[src/rtl/gmii_tx_mac.sv]
// GMII transmit framer: preamble/SFD, payload, zero pad, CRC-32 FCS, then inter-frame gap (1G bytes or 10/100 nibbles).
// Each byte is registered on the byte_start edge that produces it; tx_ready is high only on DATA byte slots with tx_valid.
module gmii_tx_mac #(
  parameter int PREAMBLE_LEN = 7,
  parameter int MIN_PAYLOAD  = 60,
  parameter int IFG_BYTES    = 12
) (
  input  logic       tx_clk,
  input  logic       tx_reset,
  input  logic       gmii_txc_en,
  input  logic       speed_10_100,
  input  logic [7:0] tx_data,
  input  logic       tx_valid,
  input  logic       tx_last,
  output logic       tx_ready,
  output logic [7:0] gmii_txd,
  output logic       gmii_tx_en,
  output logic       gmii_tx_er,
  output logic       tx_busy,
  output logic       frame_done,
  output logic       underrun
);

  localparam logic [2:0] S_IDLE = 3'd0;
  localparam logic [2:0] S_PRE  = 3'd1;
  localparam logic [2:0] S_SFD  = 3'd2;
  localparam logic [2:0] S_DATA = 3'd3;
  localparam logic [2:0] S_PAD  = 3'd4;
  localparam logic [2:0] S_FCS  = 3'd5;
  localparam logic [2:0] S_IFG  = 3'd6;

  localparam logic [7:0]  PRE_LAST = 8'(PREAMBLE_LEN - 1);
  localparam logic [7:0]  IFG_LAST = 8'(IFG_BYTES - 1);
  localparam logic [10:0] MIN_CNT  = 11'(MIN_PAYLOAD);

  logic [2:0]  state, state_n;
  logic        mode_nib, mode_n;
  logic        nib_phase, phase_n;
  logic [7:0]  cnt, cnt_n;
  logic [10:0] pay_cnt, pay_n, pay_inc;
  logic [31:0] crc, crc_n;
  logic [3:0]  hi_nib;
  logic        fcs_tail, tail_n;
  logic        done_n, und_n;
  logic [7:0]  e_byte;
  logic        e_en, e_er;
  logic        byte_start;

  function automatic logic [31:0] crc_byte(input logic [31:0] c, input logic [7:0] d);
    logic [31:0] r;
    r = c ^ {24'h0, d};
    for (int i = 0; i < 8; i++) begin
      r = r[0] ? ((r >> 1) ^ 32'hEDB88320) : (r >> 1);
    end
    return r;
  endfunction

  assign byte_start = gmii_txc_en & (~mode_nib | ~nib_phase);
  assign tx_ready   = (state == S_DATA) & byte_start & tx_valid;
  assign tx_busy    = (state != S_IDLE);
  assign pay_inc    = (pay_cnt == 11'h7FF) ? pay_cnt : pay_cnt + 11'd1;

  // Everything below describes the byte emitted and the state taken on the next byte_start.
  always_comb begin
    state_n = state;
    cnt_n   = cnt;
    pay_n   = pay_cnt;
    crc_n   = crc;
    mode_n  = mode_nib;
    tail_n  = fcs_tail;
    done_n  = 1'b0;
    und_n   = 1'b0;
    e_byte  = 8'h00;
    e_en    = 1'b0;
    e_er    = 1'b0;
    case (state)
      S_IDLE: begin
        if (tx_valid) begin
          mode_n  = speed_10_100;
          e_byte  = 8'h55;
          e_en    = 1'b1;
          cnt_n   = 8'd1;
          state_n = (PREAMBLE_LEN > 1) ? S_PRE : S_SFD;
        end
      end
      S_PRE: begin
        e_byte = 8'h55;
        e_en   = 1'b1;
        cnt_n  = cnt + 8'd1;
        if (cnt == PRE_LAST) state_n = S_SFD;
      end
      S_SFD: begin
        e_byte  = 8'hD5;
        e_en    = 1'b1;
        crc_n   = 32'hFFFFFFFF;
        pay_n   = 11'd0;
        state_n = S_DATA;
      end
      S_DATA: begin
        e_en  = 1'b1;
        cnt_n = 8'd0;
        if (tx_valid) begin
          e_byte = tx_data;
          crc_n  = crc_byte(crc, tx_data);
          pay_n  = pay_inc;
          if (tx_last) state_n = (pay_inc < MIN_CNT) ? S_PAD : S_FCS;
        end else begin
          e_er    = 1'b1;
          und_n   = 1'b1;
          tail_n  = 1'b0;
          state_n = S_IFG;
        end
      end
      S_PAD: begin
        e_en  = 1'b1;
        crc_n = crc_byte(crc, 8'h00);
        pay_n = pay_inc;
        cnt_n = 8'd0;
        if (pay_inc >= MIN_CNT) state_n = S_FCS;
      end
      S_FCS: begin
        e_byte = ~crc[{cnt[1:0], 3'b000} +: 8];
        e_en   = 1'b1;
        cnt_n  = cnt + 8'd1;
        if (cnt == 8'd3) begin
          cnt_n   = 8'd0;
          tail_n  = 1'b1;
          state_n = S_IFG;
        end
      end
      S_IFG: begin
        // The first IFG slot edge is the one that ends the final FCS byte.
        done_n = fcs_tail;
        tail_n = 1'b0;
        cnt_n  = cnt + 8'd1;
        if (cnt == IFG_LAST) begin
          cnt_n   = 8'd0;
          state_n = S_IDLE;
        end
      end
      default: state_n = S_IDLE;
    endcase
    phase_n = mode_n & ~((state == S_IDLE) & ~tx_valid);
  end

  always_ff @(posedge tx_clk or posedge tx_reset) begin
    if (tx_reset) begin
      state      <= S_IDLE;
      mode_nib   <= 1'b0;
      nib_phase  <= 1'b0;
      cnt        <= 8'd0;
      pay_cnt    <= 11'd0;
      crc        <= 32'hFFFFFFFF;
      hi_nib     <= 4'h0;
      fcs_tail   <= 1'b0;
      gmii_txd   <= 8'h00;
      gmii_tx_en <= 1'b0;
      gmii_tx_er <= 1'b0;
      frame_done <= 1'b0;
      underrun   <= 1'b0;
    end else begin
      frame_done <= 1'b0;
      underrun   <= 1'b0;
      if (byte_start) begin
        state      <= state_n;
        cnt        <= cnt_n;
        pay_cnt    <= pay_n;
        crc        <= crc_n;
        mode_nib   <= mode_n;
        fcs_tail   <= tail_n;
        nib_phase  <= phase_n;
        hi_nib     <= e_byte[7:4];
        gmii_txd   <= mode_n ? {4'h0, e_byte[3:0]} : e_byte;
        gmii_tx_en <= e_en;
        gmii_tx_er <= e_er;
        frame_done <= done_n;
        underrun   <= und_n;
      end else if (gmii_txc_en) begin
        gmii_txd  <= {4'h0, hi_nib};
        nib_phase <= 1'b0;
      end
    end
  end

endmodule
[config.mk]
export PLATFORM = ihp-sg13g2
export DESIGN_NAME = gmii_tx_mac
export DESIGN_NICKNAME = d
export VERILOG_FILES = /design/src/rtl/gmii_tx_mac.sv
export SDC_FILE = /design/constraint.sdc
export NUM_CORES = 1
export LEC_CHECK = 0
export BUFFER_PORTS_ARGS = -buffer_cell sg13g2_buf_2
export CORE_MARGIN = 20
export CORE_UTILIZATION = 25
export CTS_CLUSTER_SIZE = 5
export DETAILED_ROUTE_END_ITERATION = 10
export PLACE_DENSITY = 0.39
export REMOVE_ABC_BUFFERS = 1
export SYNTH_ARGS = -nofsm -noshare
export SYNTH_HDL_FRONTEND = slang
export SYNTH_SLANG_ARGS = --single-unit
export TNS_END_PERCENT = 10
[constraint.sdc]
create_clock -name tx_clk -period 2.4 [get_ports tx_clk]
set_input_delay 0.6 -clock tx_clk [delete_from_list [all_inputs] [get_ports tx_clk]]
set_output_delay 0.6 -clock tx_clk [all_outputs]
set_load 0.1 [all_outputs]
==> results.py, run 1 <==
metrics = {
    "worst_setup_path": {
        "required_ps": 1800,
        "cp-start-kind": "flip-flop",
        "cp-end-kind": "primary output",
        "path_class": "reg2out",
        "reg2reg_slack_ps": 610,
        "arrival_ps": 1570,
        "crit_fanout": 7,
    },
    "timing": {
        "finalSetupViolations": 0,
        "fin_tns_setup_ps": 0,
        "worst_clock_skew_ps": 4.31,
        "finalCriticalPeriod_ps": 2170,
        "fin_crit_sh_pct": 90.6,
        "drv_fanout": 1,
        "hold_viol_final": 0,
        "hold_slack_ps": 286,
        "max_slew.worst_pin.slew_ps": 419,
        "grt_setup_unrepaired": "false",
        "fmax_mhz": 460,
        "maxSlewHeadroom_pct": 83.3,
        "maxSlewViolCount": 0,
    },
    "synthesis": {
        "ys_top_cells_by_area": "dfrbpq_1 37%, xnor2_1 15%, o21ai_1 6.7%",
        "yosysSeqAreaShare_pct": 36.7,
        "synth_area_um2": 9760,
        "synth_cells": 650,
        "syn_area_per_cell_um2": 15.0,
        "yosys.area.top_type": "dfrbpq_1",
        "netlist.area_leader.share_pct": 36.7,
        "synth_cell_types": 27,
        "synth_warnings": 1,
        "synth-seq-cells": 73,
    },
    "cells_and_area": {
        "syn_to_final_growth_pct": 11.4,
        "nNetsFinal": 732,
        "antenna_cells": 0,
        "drive_gt1_share_pct": 6.64,
        "final_util_pct": 28.6,
        "design_area_um2": 10900,
    },
    "outcome": {
        "outcome": "finished, violations left",
        "violations": "fanout limit",
    },
    "place": {
        "dpl.hpwl_mm": 19.3,
        "placed_area_um2": 10100,
        "gp_congestion": 0.464,
        "portBuffers": 27,
    },
    "min_path": {
        "min_path_type": "reg2reg",
    },
    "routing": {
        "routed_wl_mm": 24.6,
        "postRouteAntennaNets": 0,
        "wl_per_cell_um": 34.0,
        "dr.pass1.iters": 4,
        "drcViolationCount": 0,
        "viasPerCell": 6.74,
        "vias": 4871,
        "drt_iter0_drc": 250,
    },
    "die": {
        "die_width_um": 238,
        "taps": 0,
        "die_h_um": 238,
        "rows": 51,
        "start_util_pct": 25.7,
        "core_region_area_um2": 38000,
        "num_io_pins": 28,
        "die_area_um2": 56400,
    },
    "cts": {
        "htree_num_levels": 4,
        "cts_buffers": 17,
        "cts_resized": 0,
        "hold_buffers": 0,
        "ctsRootBufferMaster": "buf_8",
        "cts_tree": "built",
        "cts_setup_buffers": 0,
        "clk_latency_ps": 300,
        "clock_sinks": 73,
        "clk_path_buf_depth": 2,
        "path_clk_slew_ps": 30,
    },
    "pwr": {
        "pwr-share-clk_pct": 19.6,
        "ir_worst_vdd_v": 0.00782,
        "swShare_pct": 38.4,
        "power.density_nw_per_um2": 686,
        "seq_power_share_pct": 33.3,
        "p_sw_w": 0.00286,
        "p_leak_nw": 1740,
        "internal_power_w": 0.00459,
        "p_comb_share_pct": 47.1,
    },
    "global_routing": {
        "antenna_found_initial": 0,
        "grt_pass1_vias": 5131,
        "track_usage_pct": 5.99,
        "grt_overflow": 0,
        "grt_max_degree": 17,
        "grt_pass1_wl_mm": 37.2,
    },
    "run": {
        "maxCapViolations": 0,
    },
}
## sequential cells by signal, indices dropped and copies added (netlist names), 3 cells and up
name	count
crc	32
pay_cnt	11
cnt	8
gmii_txd	8
hi_nib	4
state	3
## cell type report
type                    instances  area (um2)
repair buffers                101         795
inverters                      34         185
flip-flops and latches         73        3580
multi-input cells             491        5530
fillers                      2601       27200
clock buffers                  17         749
clock inverters                 7        38.1
## power groups by stage
| stage | sequential (W) | clock [W] | combinational [W] |
|---|---|---|---|
| 2_1_floorplan | 0.00268 | 0 | 0.00228 |
| 3_3_place_gp | 0.00250 | 0 | 0.00350 |
| 3_5_place_dp | 0.00250 | 0 | 0.00348 |
| 5_1_grt | 0.00253 | 0.00155 | 0.00384 |
| 4_1_cts | 0.00249 | 0.00150 | 0.00351 |
| 6_report | 0.00248 | 0.00146 | 0.00351 |
## stage by stage
step / worst slack [ps] / power [W] / instances
4_1_cts: 172 / 0.00749 / 723
3_3_place_gp: 326 / 0.00600 / 699
6_report: 226 / 0.00745 / 723
5_1_grt: 78.3 / 0.00792 / 723
3_5_place_dp: 277 / 0.00598 / 699
2_1_floorplan: 160 / 0.00496 / 598
## synth_stat cells, drive strengths merged
cell type  number
nand4          15
nand2          65
xor2           22
nor4            6
nand2b         14
nor2           43
and2            9
a21o           10
inv            34
o21ai          72
mux2           13
mux4            8
a22oi          29
nor3            7
nand3          14
a221oi         16
nand3b          2
nor2b           4
and4            2
or4             4
buf            52
a21oi          36
dfrbpq         73
xnor2         100
## critical path, cell delays in order, from the launching register on
cell and delay [ps]:
dfrbpq_1 250, nor2b_1 270, nand4_1 220, a21oi_1 240, buf_2 280
## routing by layer
layer	vias to the layer above	routed length [um]	track usage, %
Metal1	2450	-	-
Metal2	2330	12300	13.6
Metal3	89	11700	10.6
Metal4	2	543	0.109
Metal5	-	53	0
## path summary, 6_finish.rpt
kind	startpoint	endpoint	cells after the start
min	gmii_txd[6]	gmii_txd[6]	2
min reg2reg	gmii_txd[6]	gmii_txd[6]	2
max reg2reg	state[0]	crc[20]	8
min in group asynchronous	tx_reset	gmii_tx_er	2
max	state[0]	tx_ready	4
max in group asynchronous	tx_reset	crc[14]	4
## cell usage in the layout, fill, tap and decap left out
| cell | count |
|---|---|
| a21o_1 | 10 |
| a21oi_1 | 36 |
| a221oi_1 | 16 |
| a22oi_1 | 29 |
| and2_1 | 9 |
| and4_1 | 2 |
| buf_1 | 70 |
| buf_16 | 16 |
| buf_2 | 30 |
| buf_4 | 1 |
| buf_8 | 1 |
| dfrbpq_1 | 73 |
| inv_1 | 41 |
| mux2_1 | 13 |
| mux4_1 | 8 |
| nand2_1 | 65 |
| nand2b_1 | 14 |
| nand3_1 | 14 |
| nand3b_1 | 2 |
| nand4_1 | 15 |
| nor2_1 | 43 |
| nor2b_1 | 4 |
| nor3_1 | 7 |
| nor4_1 | 6 |
| o21ai_1 | 72 |
| or4_1 | 4 |
| xnor2_1 | 100 |
| xor2_1 | 22 |
## cells by family after synthesis
logic type	count (synthesis)	share of synthesized area, %
AOI/OAI and AO/OA	163	17.0
buffers and inverters	86	6.70
DFF	73	36.7
xor gates and xnor gates	122	18.2
and+or+nand+nor	185	16.0
muxes	21	5.54
(Power assumes the default switching activity.)
==> run 2: changes to the inputs <==
--- a/config.mk
+++ b/config.mk
@@ -10,8 +10,9 @@
 export CORE_UTILIZATION = 25
 export CTS_CLUSTER_SIZE = 5
 export DETAILED_ROUTE_END_ITERATION = 10
-export PLACE_DENSITY = 0.39
+export PLACE_DENSITY = 0.4
 export REMOVE_ABC_BUFFERS = 1
+export SKIP_CTS_REPAIR_TIMING = 1
 export SYNTH_ARGS = -nofsm -noshare
 export SYNTH_HDL_FRONTEND = slang
 export SYNTH_SLANG_ARGS = --single-unit
==> constraint.sdc (replaced) <==
create_clock -name tx_clk -period 2 [get_ports tx_clk]
set_input_delay 0.5 -clock tx_clk [delete_from_list [all_inputs] [get_ports tx_clk]]
set_output_delay 0.5 -clock tx_clk [all_outputs]
set_load 0.1 [all_outputs]
==> run 2 against run 1 <==
The flow still finishes with violations (fanout limit). Sequential share of layout area fell by 0.48 points. Setup slack got worse by 110 ps. Critical endpoint unchanged. Via count grew 1.4%. Combinational power increased by 23%. Register-to-register slack got worse by 220 ps. Sequential cell count unchanged. Routed wire length grew 1.1%.
==> results.py, run 2 (synthesis gave the netlist of run 1 again) <==
metrics = {
    "outcome": {
        "outcome": "finished, violations left",
        "violations": "fanout limit",
    },
    "cells_and_area": {
        "largest_reg_flops": 32,
        "syn_to_final_growth_pct": 13.1,
        "antenna_cells": 0,
        "nNetsFinal": 743,
        "regMostFlops": "crc",
        "layout_common_cells": "100 x xnor2_1, 73 x dfrbpq_1, 72 x o21ai_1",
        "final_util_pct": 29.0,
        "num-fill-cells": 2607,
        "final_cells": 734,
        "design_area_um2": 11000,
        "reg_top3": "crc: 32 flops, pay_cnt: 11 flops",
        "layout_commonest_cell": "xnor2_1",
        "drive_gt1_share_pct": 8.04,
    },
    "place": {
        "placed_area_um2": 10200,
        "placed_cells": 710,
        "post-place-ws_ps": 113,
        "dpl.hpwl_mm": 19.4,
        "portBuffers": 27,
        "gp_congestion": 0.482,
    },
    "routing": {
        "routed_wl_mm": 24.9,
        "postRouteAntennaNets": 0,
        "dr.pass1.iters": 5,
        "vias": 4938,
        "wl_per_cell_um": 33.9,
        "metal3_length_mm": 11.8,
        "wl_metal4_um": 671,
        "wl_metal2_mm": 12.4,
        "viasPerCell": 6.73,
        "drcViolationCount": 0,
        "drt_iter0_drc": 205,
    },
    "cts": {
        "path_clk_slew_ps": 30,
        "clk_path_buf_depth": 2,
        "cts_tree": "built",
        "clk_latency_ps": 300,
        "ctsRootBufferMaster": "buf_8",
        "htree_num_levels": 4,
        "cts_buffers": 17,
        "clock_sinks": 73,
    },
    "global_routing": {
        "globalRoutemetal2Util_pct": 13.9,
        "antenna_found_initial": 0,
        "busiest_layer": "Metal2",
        "grt_overflow": 0,
        "track_usage_pct": 5.98,
        "grt_pass1_wl_mm": 37.2,
        "metal4_usage_pct": 0.101,
        "grt_pass1_vias": 5028,
        "grt_max_degree": 17,
        "grtUsagemetal3_pct": 10.2,
    },
    "worst_setup_path": {
        "reg2reg_slack_ps": 390,
        "arrival_ps": 1390,
        "path_class": "reg2out",
        "required_ps": 1500,
        "cp-end-kind": "primary output",
        "cp-start-kind": "flip-flop",
        "crit_fanout": 7,
    },
    "die": {
        "start_util_pct": 25.7,
        "die_h_um": 238,
        "num_io_pins": 28,
        "rows": 51,
        "die_area_um2": 56400,
        "core_region_area_um2": 38000,
        "taps": 0,
        "die_width_um": 238,
    },
    "timing": {
        "max_slew.worst_pin.slew_ps": 410,
        "maxSlewViolCount": 0,
        "hold_viol_final": 0,
        "hold_slack_ps": 286,
        "worst_clock_skew_ps": 7.48,
        "maxSlewHeadroom_pct": 83.6,
        "grt_setup_unrepaired": "false",
        "fmax_mhz": 530,
        "drv_fanout": 1,
        "fin_crit_sh_pct": 94.3,
        "finalSetupViolations": 0,
        "worst_slack_ps": 114,
        "finalCriticalPeriod_ps": 1890,
    },
    "run": {
        "maxCapViolations": 0,
    },
    "pwr": {
        "power.density_nw_per_um2": 818,
        "ir_worst_vdd_v": 0.0193,
        "p_leak_nw": 1730,
    },
    "min_path": {
        "min_path_type": "reg2reg",
    },
}
[run 2: cell count changes in the layout (fill, tap and decap cells not counted), sizes merged]
cell | previous run | this run
buf | 118 | 129
[run 2: final timing paths]
| path | from | end | cells past startpoint |
|---|---|---|---|
| max | state[0] | tx_ready | 5 |
| min | gmii_txd[6] | gmii_txd[6] | 2 |
| max reg2reg | state[1] | crc[3] | 7 |
| min reg2reg | gmii_txd[6] | gmii_txd[6] | 2 |
| max in group asynchronous | tx_reset | crc[17] | 4 |
| min in group asynchronous | tx_reset | crc[11] | 2 |
[run 2: per-stage QoR]
stage	setup TNS [ps]	power, W
6_report	0	0.00902
5_1_grt	0	0.00957
4_1_cts	0	0.00906
3_5_place_dp	0	0.00727
3_3_place_gp	0	0.00728
2_1_floorplan	-661	0.00595
[run 2: cell type report]
class	instances	area, um2	share of cell area (%)
clock inverters	7	38.1	0.345
repair buffers	112	951	8.62
clock buffers	17	749	6.79
flip-flops and latches	73	3580	32.4
inverters	34	185	1.68
multi-input cells	491	5530	50.1
[run 2: power by group]
part	internal [W]	switching [W]
clock	0.00121	0.000544
combinational	0.00175	0.00256
sequential	0.00262	0.000346
total	0.00557	0.00345
[run 2: metal layers]
metal   part of all wire, %  vias up
Metal4                  2.7        0
Metal2                   50     2350
Metal1                    -     2474
Metal3                   47      114
Metal5                    0        -
[run 2: worst max-delay path, stage by stage (launching register included)]
cell,delay [ps]
dfrbpq_1,240
nor2b_2,200
nand4_1,240
a21oi_1,110
buf_2,170
buf_16,120
==> run 3: changes to the inputs <==
==> constraint.sdc (replaced) <==
create_clock -name tx_clk -period 2 [get_ports tx_clk]
set_input_delay 0.2 -clock tx_clk [delete_from_list [all_inputs] [get_ports tx_clk]]
set_output_delay 0.2 -clock tx_clk [all_outputs]
set_load 0.1 [all_outputs]
==> run 3 against run 2 <==
The flow still finishes with violations (fanout limit). Clock skew down 2.7 ps. Critical path depth down 1. Worst hold slack worse by 170 ps. Combinational power fell by 1%. Sequential power barely moved. Sequential share of layout area grew 0.39 points. Sequential cell count unchanged. Critical path type unchanged.
==> results.py, run 3 (synthesis gave the netlist of run 1 again) <==
metrics = {
    "timing": {
        "drv_fanout": 1,
        "hold_viol_final": 0,
        "grt_setup_unrepaired": "false",
        "fmax_mhz": 564,
        "worst_clock_skew_ps": 4.82,
        "hold_slack_ps": 120,
        "fin_crit_sh_pct": 88.6,
        "maxSlewHeadroom_pct": 83.8,
        "maxSlewViolCount": 0,
        "finalCriticalPeriod_ps": 1770,
        "max_slew.worst_pin.slew_ps": 406,
        "finalSetupViolations": 0,
    },
    "global_routing": {
        "track_usage_pct": 5.81,
        "grt_pass1_wl_mm": 36.8,
        "grt_overflow": 0,
        "grt_max_degree": 17,
        "grt_pass1_vias": 5007,
        "antenna_found_initial": 0,
    },
    "cts": {
        "ctsRootBufferMaster": "buf_8",
        "htree_num_levels": 4,
        "path_clk_slew_ps": 30,
        "clock_sinks": 73,
        "cts_buffers": 17,
        "clk_path_buf_depth": 2,
        "cts_tree": "built",
        "clk_latency_ps": 300,
    },
    "place": {
        "placed_area_um2": 10100,
        "portBuffers": 27,
        "dpl.hpwl_mm": 19.2,
        "placed_cells": 702,
        "gp_congestion": 0.469,
    },
    "worst_setup_path": {
        "cpPeakStageDelay_ps": 280,
        "cp-start-kind": "flip-flop",
        "reg2reg_to": "crc[29]",
        "path_cells": "nor2b_1, nand4_1, a21oi_2, buf_2",
        "cp-end-kind": "primary output",
        "crit_fanout": 8,
        "path_class": "reg2out",
        "required_ps": 1800,
        "r2r_cells": 8,
        "cp_slowest_cell": "buf_2",
        "r2r-start": "state[2]",
        "reg2reg_slack_ps": 320,
        "arrival_ps": 1570,
    },
    "routing": {
        "wl_metal2_mm": 12.3,
        "viasPerCell": 6.73,
        "drcViolationCount": 0,
        "wl_per_cell_um": 33.5,
        "routed_wl_mm": 24.3,
        "wl_metal4_um": 555,
        "metal3_length_mm": 11.5,
        "drt_iter0_drc": 245,
        "postRouteAntennaNets": 0,
        "vias": 4886,
        "dr.pass1.iters": 4,
    },
    "die": {
        "die_area_um2": 56400,
        "start_util_pct": 25.7,
        "num_io_pins": 28,
        "die_h_um": 238,
        "die_width_um": 238,
        "taps": 0,
        "rows": 51,
        "core_region_area_um2": 38000,
    },
    "cells_and_area": {
        "final_util_pct": 28.7,
        "drive_gt1_share_pct": 7.16,
        "largest_reg_flops": 32,
        "layout_commonest_cell": "xnor2_1",
        "syn_to_final_growth_pct": 11.7,
        "design_area_um2": 10900,
        "reg_top3": "crc: 32 flops, pay_cnt: 11 flops",
        "final_cells": 726,
        "nNetsFinal": 735,
        "layout_common_cells": "100 x xnor2_1, 73 x dfrbpq_1, 72 x o21ai_1",
        "antenna_cells": 0,
        "num-fill-cells": 2609,
        "regMostFlops": "crc",
    },
    "outcome": {
        "outcome": "finished, violations left",
        "violations": "fanout limit",
    },
    "pwr": {
        "p_leak_nw": 1740,
        "p_sw_w": 0.00345,
        "ir_worst_vdd_v": 0.0107,
        "p_comb_share_pct": 47.4,
        "power.density_nw_per_um2": 823,
        "swShare_pct": 38.5,
        "pwr-share-clk_pct": 19.3,
        "seq_power_share_pct": 33.3,
        "internal_power_w": 0.00552,
    },
    "run": {
        "maxCapViolations": 0,
    },
    "min_path": {
        "hp-start": "tx_valid",
        "min_path_type": "in2reg",
        "hold_path_depth": 2,
        "hold_end": "underrun",
    },
}
==> run 3: final cells by class <==
type | instances | area (um2) | area share [%]
clock buffer | 17 | 749 | 6.88
sequential | 73 | 3580 | 32.8
timing repair buffer | 104 | 816 | 7.49
clock inverter | 7 | 38.1 | 0.350
inverter | 34 | 185 | 1.70
multi-input combinational | 491 | 5530 | 50.8
==> run 3: metal layers <==
metal | GRT usage (%) | share of wire, %
Metal5 | 0 | 0
Metal4 | 0 | 2.3
Metal3 | 9.99 | 47
Metal2 | 13.6 | 50
==> run 3: per-stage QoR <==
stage                     setup TNS, ps  setup slack [ps]  power [W]
after detailed placement              0               322    0.00724
after floorplan                    -528              -222    0.00595
final                                 0               228    0.00897
after global placement                0               327    0.00722
after global routing                  0               109    0.00949
after CTS                             0              37.0    0.00900
==> run 3: power groups by stage <==
stage                     sequential [W]  combinational (W)  clock (W)
after floorplan                  0.00321            0.00274          0
after global placement           0.00301            0.00421          0
after CTS                        0.00299            0.00425    0.00176
after global routing             0.00305            0.00462    0.00183
after detailed placement         0.00301            0.00423          0
final                            0.00299            0.00425    0.00173
==> run 3: worst max path at each step <==
stage | start | to | slack, ps | cells past startpoint
after floorplan | state[1] | crc[20] | -220 | 6
after global placement | tx_data[1] | crc[29] | 330 | 8
after detailed placement | tx_data[1] | crc[29] | 320 | 8
after CTS | state[0] | tx_ready | 40 | 4
after global routing | state[2] | tx_ready | 110 | 5
final | state[0] | tx_ready | 230 | 4
==> run 3: worst max-delay path, delay by kind of cell (launching register included) <==
family          cells  cell delay (ps)
buf+inv             1              280
flops               1              220
simple gates        2              510
compound gates      1              270
